==> src/rtl/piso_mux_serializer_pkg.sv <==
// Shared constants for the 4-bit parallel-in / serial-out sequencer.
package piso_mux_serializer_pkg;

  localparam logic [0:0] ST_IDLE = 1'b0;
  localparam logic [0:0] ST_SEND = 1'b1;

  localparam logic [1:0] SEL_FIRST_LSB = 2'b00;
  localparam logic [1:0] SEL_FIRST_MSB = 2'b11;

  localparam int BIT_PERIOD_MIN = 1;
  localparam int BIT_PERIOD_MAX = 16;

endpackage

==> src/rtl/piso_mux_serializer_mux_4to1.sv <==
// Plain 4:1 bit multiplexer, reused from mux bring-up to pick the serial bit.
module mux_4to1 (
  input  logic [3:0] in,
  input  logic [1:0] sel,
  output logic       out
);

  assign out = in[sel];

endmodule

==> src/rtl/piso_mux_serializer.sv <==
// Latches a 4-bit word over valid/ready and walks the mux select through all
// four positions, holding each bit for BIT_PERIOD cycles.
module piso_mux_serializer
  import piso_mux_serializer_pkg::*;
#(
  parameter int BIT_PERIOD = 1,
  parameter bit MSB_FIRST  = 1'b0
) (
  input  logic       clk,
  input  logic       rst,
  input  logic [3:0] in_data,
  input  logic       in_valid,
  output logic       in_ready,
  output logic       ser_out,
  output logic       ser_valid,
  output logic [1:0] sel_out,
  output logic       last_bit,
  output logic       busy
);

  if (BIT_PERIOD < BIT_PERIOD_MIN || BIT_PERIOD > BIT_PERIOD_MAX) begin : g_bad_bit_period
    $error("piso_mux_serializer: BIT_PERIOD=%0d outside 1..16", BIT_PERIOD);
  end

  localparam int              CNT_W     = (BIT_PERIOD > 1) ? $clog2(BIT_PERIOD) : 1;
  localparam logic [CNT_W-1:0] CNT_LAST = CNT_W'(BIT_PERIOD - 1);
  localparam logic [1:0]      SEL_START = MSB_FIRST ? SEL_FIRST_MSB : SEL_FIRST_LSB;
  localparam logic [1:0]      SEL_LAST  = MSB_FIRST ? SEL_FIRST_LSB : SEL_FIRST_MSB;

  logic [0:0]       state_reg, state_next;
  logic [3:0]       data_reg, data_next;
  logic [1:0]       sel_reg, sel_next;
  logic [CNT_W-1:0] cnt_reg, cnt_next;

  logic sending;
  logic bit_done;
  logic mux_bit;

  assign sending  = (state_reg == ST_SEND);
  assign bit_done = (cnt_reg == CNT_LAST);

  always_comb begin
    state_next = state_reg;
    data_next  = data_reg;
    sel_next   = sel_reg;
    cnt_next   = cnt_reg;
    case (state_reg)
      ST_IDLE: begin
        if (in_valid) begin
          state_next = ST_SEND;
          data_next  = in_data;
          sel_next   = SEL_START;
          cnt_next   = '0;
        end
      end
      default: begin
        if (bit_done) begin
          cnt_next = '0;
          if (sel_reg == SEL_LAST) begin
            // Park the select at zero so idle probing matches the reset view.
            state_next = ST_IDLE;
            sel_next   = 2'b00;
          end else if (MSB_FIRST) begin
            sel_next = sel_reg - 2'd1;
          end else begin
            sel_next = sel_reg + 2'd1;
          end
        end else begin
          cnt_next = cnt_reg + CNT_W'(1);
        end
      end
    endcase
  end

  always_ff @(posedge clk or posedge rst) begin
    if (rst) begin
      state_reg <= ST_IDLE;
      data_reg  <= '0;
      sel_reg   <= 2'b00;
      cnt_reg   <= '0;
    end else begin
      state_reg <= state_next;
      data_reg  <= data_next;
      sel_reg   <= sel_next;
      cnt_reg   <= cnt_next;
    end
  end

  mux_4to1 u_mux (
    .in  (data_reg),
    .sel (sel_reg),
    .out (mux_bit)
  );

  // All outputs derive from registered state only; no input feeds through.
  assign in_ready  = ~sending;
  assign busy      = sending;
  assign ser_valid = sending;
  assign ser_out   = sending & mux_bit;
  assign sel_out   = sel_reg;
  assign last_bit  = sending & bit_done & (sel_reg == SEL_LAST);

endmodule
==> config.mk <==
export PLATFORM = ihp-sg13g2
export DESIGN_NAME = piso_mux_serializer
export DESIGN_NICKNAME = d
export VERILOG_FILES = /design/src/rtl/piso_mux_serializer_pkg.sv /design/src/rtl/piso_mux_serializer_mux_4to1.sv /design/src/rtl/piso_mux_serializer.sv
export SDC_FILE = /design/constraint.sdc
export NUM_CORES = 1
export LEC_CHECK = 0
export BUFFER_PORTS_ARGS = -buffer_cell sg13g2_buf_2
export CAP_MARGIN = 20
export CORE_AREA = 20 20 83 86
export CTS_CLUSTER_DIAMETER = 60
export DETAILED_ROUTE_END_ITERATION = 10
export DIE_AREA = 0 0 103 106
export GPL_TIMING_DRIVEN = 0
export MAX_ROUTING_LAYER = Metal4
export SYNTH_ARGS = -nofsm -noshare
export SYNTH_HDL_FRONTEND = slang
export SYNTH_SLANG_ARGS = --single-unit
==> constraint.sdc <==
create_clock -name clk -period 2.56 [get_ports clk]
set_clock_uncertainty 0.2 [all_clocks]
set_input_delay 0.512 -clock clk [delete_from_list [all_inputs] [get_ports clk]]
set_output_delay 0.512 -clock clk [all_outputs]
set_load 0.02 [all_outputs]
## Word-level counts from Yosys, hierarchy flattened

Cells that the tools add are included.

- Input bits: 7
- Output and inout port bits: 7
- Logic and storage cells: 30
- Bits in registers: 8

- Reductions and logical operators: 3
- $lt $le $gt $ge: 1
- Multiplexer cells: 13
- Bitwise logic cells: 5
- Equality and inequality tests: 2
- Add/sub/neg operators: 2

Operators by type and width:

| kind | number |
|---|---|
| $mux W1 | 8 |
| $mux W2 | 4 |
| $reduce_and A2 Y1 | 2 |
| $and A1 B1 Y1 | 3 |
| $lt A2 B3 Y1 const B | 1 |
| $add A2 B1 Y2 const B | 1 |
| $bmux W1 S2 | 1 |
| $eq A2 B2 Y1 const B | 1 |
| $ne A2 B2 Y1 const B | 1 |
| $not A1 Y1 | 2 |
| $reduce_bool A2 Y1 | 1 |
| $add A1 B1 Y1 const B | 1 |

## Depth between registers and ports, before layout

Gate-level depths: netlist of the first run.

- Depth in word-level cells: 4
- Gate-level depth with buffers: 2
- Mapped depth without buffers: 2

## Modules after synthesis

A second synthesis of the first run with hierarchy kept.

- Cell total of the unflattened synthesis: 24
- Area, all modules: 580.6 um^2

Modules (own cells, without submodules):

| module | cells each | instances | area each (um^2) | sequential area each (um^2) |
|---|---|---|---|---|
| piso_mux_serializer | 23 | 1 | 542.5 | 342.9 |
| mux_4to1 | 1 | 1 | 38.1 | 0.0 |

## Worst setup path after synthesis of the first run

OpenSTA, ideal clock, no wires.

- Kind: register to output
- Start point: register sel_reg[1], in the netlist sel_out[1]
- End point: output ser_out
- Path slack: 1.214 ns
- Data arrival time: 0.634 ns
- Cell stages (with the launch flop): 3
- Data required time: 1.848 ns
- Path buffers: 0
- Cell sequence: dfrbpq_1 > mux4_1 > and2_1

- Word-level cells in the longest chain between the ends: 3

RTL lines:

| what | RTL line | source |
|---|---|---|
| start, declared | piso_mux_serializer.sv:32 | `logic [1:0] sel_reg, sel_next;` |
| start signal, assigned | piso_mux_serializer.sv:84 | `sel_reg <= sel_next;` |
| $bmux W1 S2 | piso_mux_serializer_mux_4to1.sv:8 | `assign out = in[sel];` |
| $mux W1 (not written as such) | piso_mux_serializer_mux_4to1.sv:8 |  |
| $and A1 B1 Y1 | piso_mux_serializer.sv:99 | `assign ser_out = sending & mux_bit;` |
| end, declared | piso_mux_serializer.sv:14 | `output logic ser_out,` |

Every way passes these cells. The select of a mux whose other input is x is not followed.

## Worst setup path after layout of the first run

Ends and elaborated chain as after synthesis.

==> run summary, run 1 <==
Status = complete, no violations
FILL cells = 279
Synth Cell Area = 577.0 sq um
Clock Power Share = 10.2%
Clk root buf = buf_2
# setup viols final = 0
Count leader, synth = dfrbpq_1
Worst VDD drop = 1.933 mV
Kind of critical path = register to output pin
Core area = 0.003774 sq mm
Synthesized flop and latch total = 7
Worst-margin pin slew = 0.1834 ns
Clk slew on worst S/H paths = 0.04 ns
Post-DR wirelength/cell = 27.26 microns
Max stage delay on crit path = 0.25 ns
Fin. max-slew vios = 0
Vias per cell = 5.238
Pin count of the biggest net entering global routing = 9
Crit path max fanout = 5
Die outline width = 103 microns
Max FFs per register = 4
Crit path cell chain = mux4_1, and2_1, buf_2
Post-cts sizing count = 0
Fraction of layout cells with a size suffix above 1 = 42.86%
Drt first pass iters = 2
Routing usage on Metal4 = 0%
Post-synth top area share = 59.43%
Switching share of total power = 27.73%
Synth area leaders = dfrbpq_1, mux2_1, mux4_1
Setup bufs post-CTS = 0
Worst Path Arrival = 0.81 ns
# DRC = 0
Starting DRT DRC Count = 5
Worst-Skew Late Latency = 0.15 ns
Initial Util = 15.29%
Vias = 220
Layout area overhead = 27.36%
# hold bufs at CTS = 0
Tmin final = 1.525 ns
PD cells = 646.2 mW/mm^2
Largest family of logic cells by synthesized area = multiplexers
Global-route wire length before repair = 1641 microns
Syn Area/Cell = 24.04 sq um
WL final = 1145 microns
Port Buffer Count = 13
TritonCTS clock tree = done
Routability cong. = 0.6239
Synth Instances = 24
Metal2 Track Usage GR = 3.310%
Grt Metal3 use = 3.357%
Critical Path Start Type = register
Sequential fraction of the synthesis area = 59.43%
# nets final = 50
Num CTS Buffers = 3
Ant diodes = 0
Global Route Usage Sum = 2.355%
Post-synthesis xor/xnor area fraction = 0%
Sink Count = 7
Post-layout util = 19.47%
YS warnings = 1
Seq pwr share = 52.6%
Fin Setup TNS = 0 ns
Final Cycle Share = 59.56%
Critical path endpoint category = output pin
Post-route ant nets = 0
Max-Cap Viols = 0
Busiest grt layer = Metal3
Syn Nets = 31
Vias in the first global route = 251
Primary FF master, synth = dfrbpq_1
Simple-gate portion of the synthesized area = 8.491%
N_taps = 0
CP max-delay cell = mux4_1
Final hold viol count = 0
Grt ovf = 0
DIE HEIGHT = 106 microns
Clock Tree Buf Depth = 2
Pleak = 191.4 nW
Hold Crit Class = register to register
Max Fclk = 0.6559 GHz
# rows = 16
Cell Int Power = 0.0003429 W
Max-fanout violation count = 0
Die area = 0.01092 sq mm
I/O pin count = 14
Post-DP HPWL = 937.6 microns
Post-synthesis cell type count = 11
Mux contribution to synthesized area = 25.79%
Unrepaired setup endpoints after global routing = false
CTS H-tree depth = 1
Post-synthesis compound-gate area fraction = 3.145%
NetSw = 0.0001317 W
Leading area contributor after synthesis = dfrbpq_1
Rel. slew slack = 92.69%
CP Data Required Time = 1.85 ns
Gate power share = 37.2%
Initial antenna violation count = 0
Synth top cells by count = dfrbpq_1, mux2_1, a21oi_1, inv_1, nor2_1
-- kinds of logic after synthesis --
group,after synthesis
mux,7
flops,7
simple gates,5
buf+inv,3
compound gates,2
-- per-layer routing --
layer   vias to the layer above  wire, microns
Metal5                        -              0
Metal4                        0              0
Metal3                        0            662
Metal2                       96            483
Metal1                      124              -
-- cells in the final DEF, fill, tap and decap left out --
| master | Yosys | layout |
|---|---|---|
| nor2b_2 | 1 | 1 |
| a21oi_1 | 2 | 2 |
| and2_1 | 1 | 1 |
| inv_1 | 2 | 3 |
| nor2_1 | 2 | 2 |
| mux2_2 | 1 | 1 |
| mux4_1 | 1 | 1 |
| mux2_1 | 5 | 5 |
| and3_1 | 1 | 1 |
| buf_1 | 1 | 2 |
| buf_2 | 0 | 16 |
| dfrbpq_1 | 7 | 7 |
-- power by group through the flow --
stage / Combinational [W] / Clock (W) / Sequential [W]
after floorplan: 0.000102 / 0 / 0.000263
after global placement: 0.000166 / 0 / 0.000258
after detailed placement: 0.000179 / 0 / 0.000253
after CTS: 0.000179 / 0.0000502 / 0.000251
after global routing: 0.000191 / 0.0000571 / 0.000255
final: 0.000177 / 0.0000486 / 0.000250
-- cell type report --
| cell class | count | area, sq um | area share [%] |
|---|---|---|---|
| flip-flops and latches | 7 | 342.9 | 46.67 |
| multi-input cells | 14 | 215.9 | 29.38 |
| repair buffers | 14 | 125.2 | 17.04 |
| clock buffers | 3 | 27.22 | 3.704 |
| inverters | 2 | 10.89 | 1.481 |
| plain buffers | 1 | 7.258 | 0.9877 |
| clock inverters | 1 | 5.443 | 0.7407 |
-- critical path, delay by kind of cell, from the launching register on --
family / cells / cell delay [ns]
AND/OR/NAND/NOR: 1 / 0.08
multiplexers: 1 / 0.25
buffers and inverters: 1 / 0.10
flip-flops: 1 / 0.24
-- path summary, 6_finish.rpt --
check                             from           to  slack, ns  cells after the start
min reg2reg                data_reg[0]  data_reg[0]       0.12                      1
min                        data_reg[0]  data_reg[0]       0.12                      1
min in group asynchronous          rst  data_reg[0]       0.51                      2
max                         sel_out[1]      ser_out       1.04                      3
max in group asynchronous          rst         busy       1.63                      2
max reg2reg                       busy  data_reg[1]       1.58                      3
-- through the flow --
stage	cells	power, W	hold WS [ns]	setup slack, ns	instance area, sq um
after floorplan	24	0.0003647	0.09853	1.214	577.0
after global placement	37	0.0004247	0.1099	1.197	694.9
after detailed placement	38	0.0004317	0.1133	1.207	702.2
after CTS	42	0.0004807	0.1258	1.030	734.8
after global routing	42	0.0005031	0.1410	0.9579	734.8
final	42	0.0004748	0.1221	1.035	734.8
Note: power is estimated with default switching activity, not from simulation.
==> run 2, diff against run 1 <==
==> constraint.sdc (replaced) <==
create_clock -name clk -period 1.3 [get_ports clk]
set_clock_uncertainty 0.2 [all_clocks]
set_input_delay 0.26 -clock clk [delete_from_list [all_inputs] [get_ports clk]]
set_output_delay 0.26 -clock clk [all_outputs]
set_load 0.02 [all_outputs]
==> run 2 against run 1 <==
Power grew 98%. Sequential power grew 98%. Die area is the same. Count of clock-buffer cells in the layout is the same. Final area grew 0.49%. Worst setup slack lost 0.96 ns. Non-clock buffer count is the same. Critical path depth is the same. Combinational power grew 98%. Routed wire length grew 0.35%. First-iteration DRC count is the same. Critical endpoint unchanged. Largest cell class unchanged.
==> run summary, run 2 (synthesis gave the netlist of run 1 again) <==
Unrepaired setup endpoints after global routing = false (unchanged)
R2r setup slk = 0.36 ns (was 1.58 ns)
RR Endpoint = data_reg[1] (unchanged)
CP max-delay cell = dfrbpq_2 (was mux4_1)
Metal2 Track Usage GR = 3.310% (unchanged)
Initial Util = 15.29% (unchanged)
Grt ovf = 0 (unchanged)
Worst-margin pin slew = 0.1836 ns (was 0.1834 ns)
Worst-Skew Late Latency = 0.15 ns (about the same)
CP Data Required Time = 0.84 ns (was 1.85 ns)
Worst path bufs/invs = 1 (unchanged)
Fraction of layout cells with a size suffix above 1 = 47.62% (was 42.86%)
Layout area overhead = 27.99% (was 27.36%)
Vias in the first global route = 251 (unchanged)
Ant diodes = 0 (unchanged)
Max FFs per register = 4 (unchanged)
Rel. slew slack = 92.68% (was 92.69%)
Vias = 217 (was 220)
Non-filler cells, final = 42 (unchanged)
Design area = 738.5 sq um (was 734.8 sq um)
Crit path cell chain = mux4_1, and2_1, buf_2 (unchanged)
Initial antenna violation count = 0 (unchanged)
Worst Path Arrival = 0.77 ns (was 0.81 ns)
Worst Reg-to-Reg Cells = 3 (unchanged)
Max-fanout violation count = 0 (unchanged)
Vias per cell = 5.167 (was 5.238)
DIE HEIGHT = 106 microns (unchanged)
Grt Metal3 use = 3.357% (unchanged)
Sink of the worst hold path = data_reg[2] (was data_reg[0])
Worst flop-to-flop path startpoint = busy (unchanged)
Hold Crit Class = primary input to register (was register to register)
Port Buffer Count = 13 (unchanged)
Setup bufs post-CTS = 0 (unchanged)
Commonest non-fill, non-tap cells in the layout = buf_2, dfrbpq_1, mux2_1, inv_1 (unchanged)
Final hold viol count = 0 (unchanged)
Fin Setup TNS = 0 ns (unchanged)
Post-Place Cells = 38 (unchanged)
# setup viols final = 0 (unchanged)
Clk slew on worst S/H paths = 0.04 ns (about the same)
Placed cell areas = 702.2 sq um (unchanged)
Clk root buf = buf_2 (unchanged)
Hold depth = 2 (was 1)
Clock Tree Buf Depth = 2 (unchanged)
Routing usage on Metal4 = 0% (unchanged)
Critical Path Start Type = register (unchanged)
Post-DR wirelength/cell = 27.36 microns (was 27.26 microns)
I/O pin count = 14 (unchanged)
Core area = 0.003774 sq mm (unchanged)
Max Fclk = 0.8149 GHz
Fin. max-slew vios = 0 (unchanged)
Status = complete, no violations (unchanged)
Num CTS Buffers = 3 (unchanged)
TritonCTS clock tree = done (unchanged)
Hold_sp = in_data[2] (was data_reg[0])
Tmin final = 1.227 ns
Critical path endpoint category = output pin (unchanged)
# nets final = 50 (unchanged)
Global Route Usage Sum = 2.355% (unchanged)
PD cells = 1273 mW/mm^2 (was 646.2 mW/mm^2)
Post-DP HPWL = 937.6 microns (unchanged)
Die area = 0.01092 sq mm (unchanged)
Busiest grt layer = Metal3 (unchanged)
CP top delay family = flip-flops (was multiplexers)
# hold bufs at CTS = 0 (unchanged)
Crit path max fanout = 5 (unchanged)
Pleak = 191.5 nW (was 191.4 nW)
# DRC = 0 (unchanged)
N_taps = 0 (unchanged)
Max stage delay on crit path = 0.22 ns (was 0.25 ns)
Die outline width = 103 microns (unchanged)
Starting DRT DRC Count = 5 (unchanged)
Post-layout util = 19.57% (was 19.47%)
CTS H-tree depth = 1 (unchanged)
Worst VDD drop = 3.262 mV (was 1.933 mV)
Global-route wire length before repair = 1641 microns (unchanged)
Most common cell after layout, fill and taps aside = buf_2 (unchanged)
Drt first pass iters = 2 (unchanged)
Routability cong. = 0.6239 (unchanged)
Kind of critical path = register to output pin (unchanged)
WL final = 1149 microns (was 1145 microns)
Max-Cap Viols = 0 (unchanged)
Sink Count = 7 (unchanged)
Pin count of the biggest net entering global routing = 9 (unchanged)
Post-route ant nets = 0 (unchanged)
# rows = 16 (unchanged)
Final Cycle Share = 94.40%
-- run 2: cell count changes in the layout (fill, tap and decap cells not counted) --
cell      delta
dfrbpq_1     -1
buf_1        -1
buf_2        +1
dfrbpq_2     +1
-- run 2: worst reg2reg max path: stages (launching register included) --
cell and delay, ns:
dfrbpq_1 0.19, buf_2 0.12, nor2b_2 0.12, mux2_1 0.19
-- run 2: through the flow --
stage	hold WS [ns]	total power, W	worst slack (ns)
global placement	0.1099	0.0008363	0.1893
finish	0.09525	0.0009403	0.07279
detailed placement	0.1133	0.0008501	0.1991
global route	0.08402	0.0009964	0.01962
CTS	0.08996	0.0009465	0.02211
floorplan	0.09853	0.0007182	0.2061
-- run 2: cell type report --
cell class / count / area [sq um]
Buffer: 1 / 7.258
Inverter: 2 / 10.89
Sequential cell: 7 / 344.7
Clock buffer: 3 / 27.22
Clock inverter: 1 / 5.443
Fill cell: 278 / 3035
Timing Repair Buffer: 14 / 127.0
Multi-Input combinational cell: 14 / 215.9
-- run 2: worst max path at each step --
stage                to  depth (start not counted)  slack (ns)        from
2_1_floorplan   ser_out                          2        0.21  sel_out[1]
3_3_place_gp    ser_out                          3        0.19  sel_out[1]
3_5_place_dp    ser_out                          3        0.20  sel_out[1]
4_1_cts         ser_out                          3        0.02  sel_out[1]
5_1_grt        last_bit                          3        0.02        busy
6_report        ser_out                          3        0.07  sel_out[1]
-- run 2: where the power goes --
part / total (W) / internal (W) / switching, W
clock network: 0.0000957 / 0.0000478 / 0.0000477
logic: 0.000350 / 0.000194 / 0.000156
registers: 0.000495 / 0.000439 / 0.0000550
-- run 2: metal layers --
layer   share of wire [%]  wire length, microns  vias up
Metal1                  -                     -      124
Metal2                 42                   488       93
Metal3                 58                   661        0
Metal4                  0                     0        0
Metal5                  0                     0        -
-- run 2: timing repair --
item                       in CTS  in global routing
setup endpoints to repair       0                  2
resized for setup               0                  2
hold endpoints to repair        0                  0
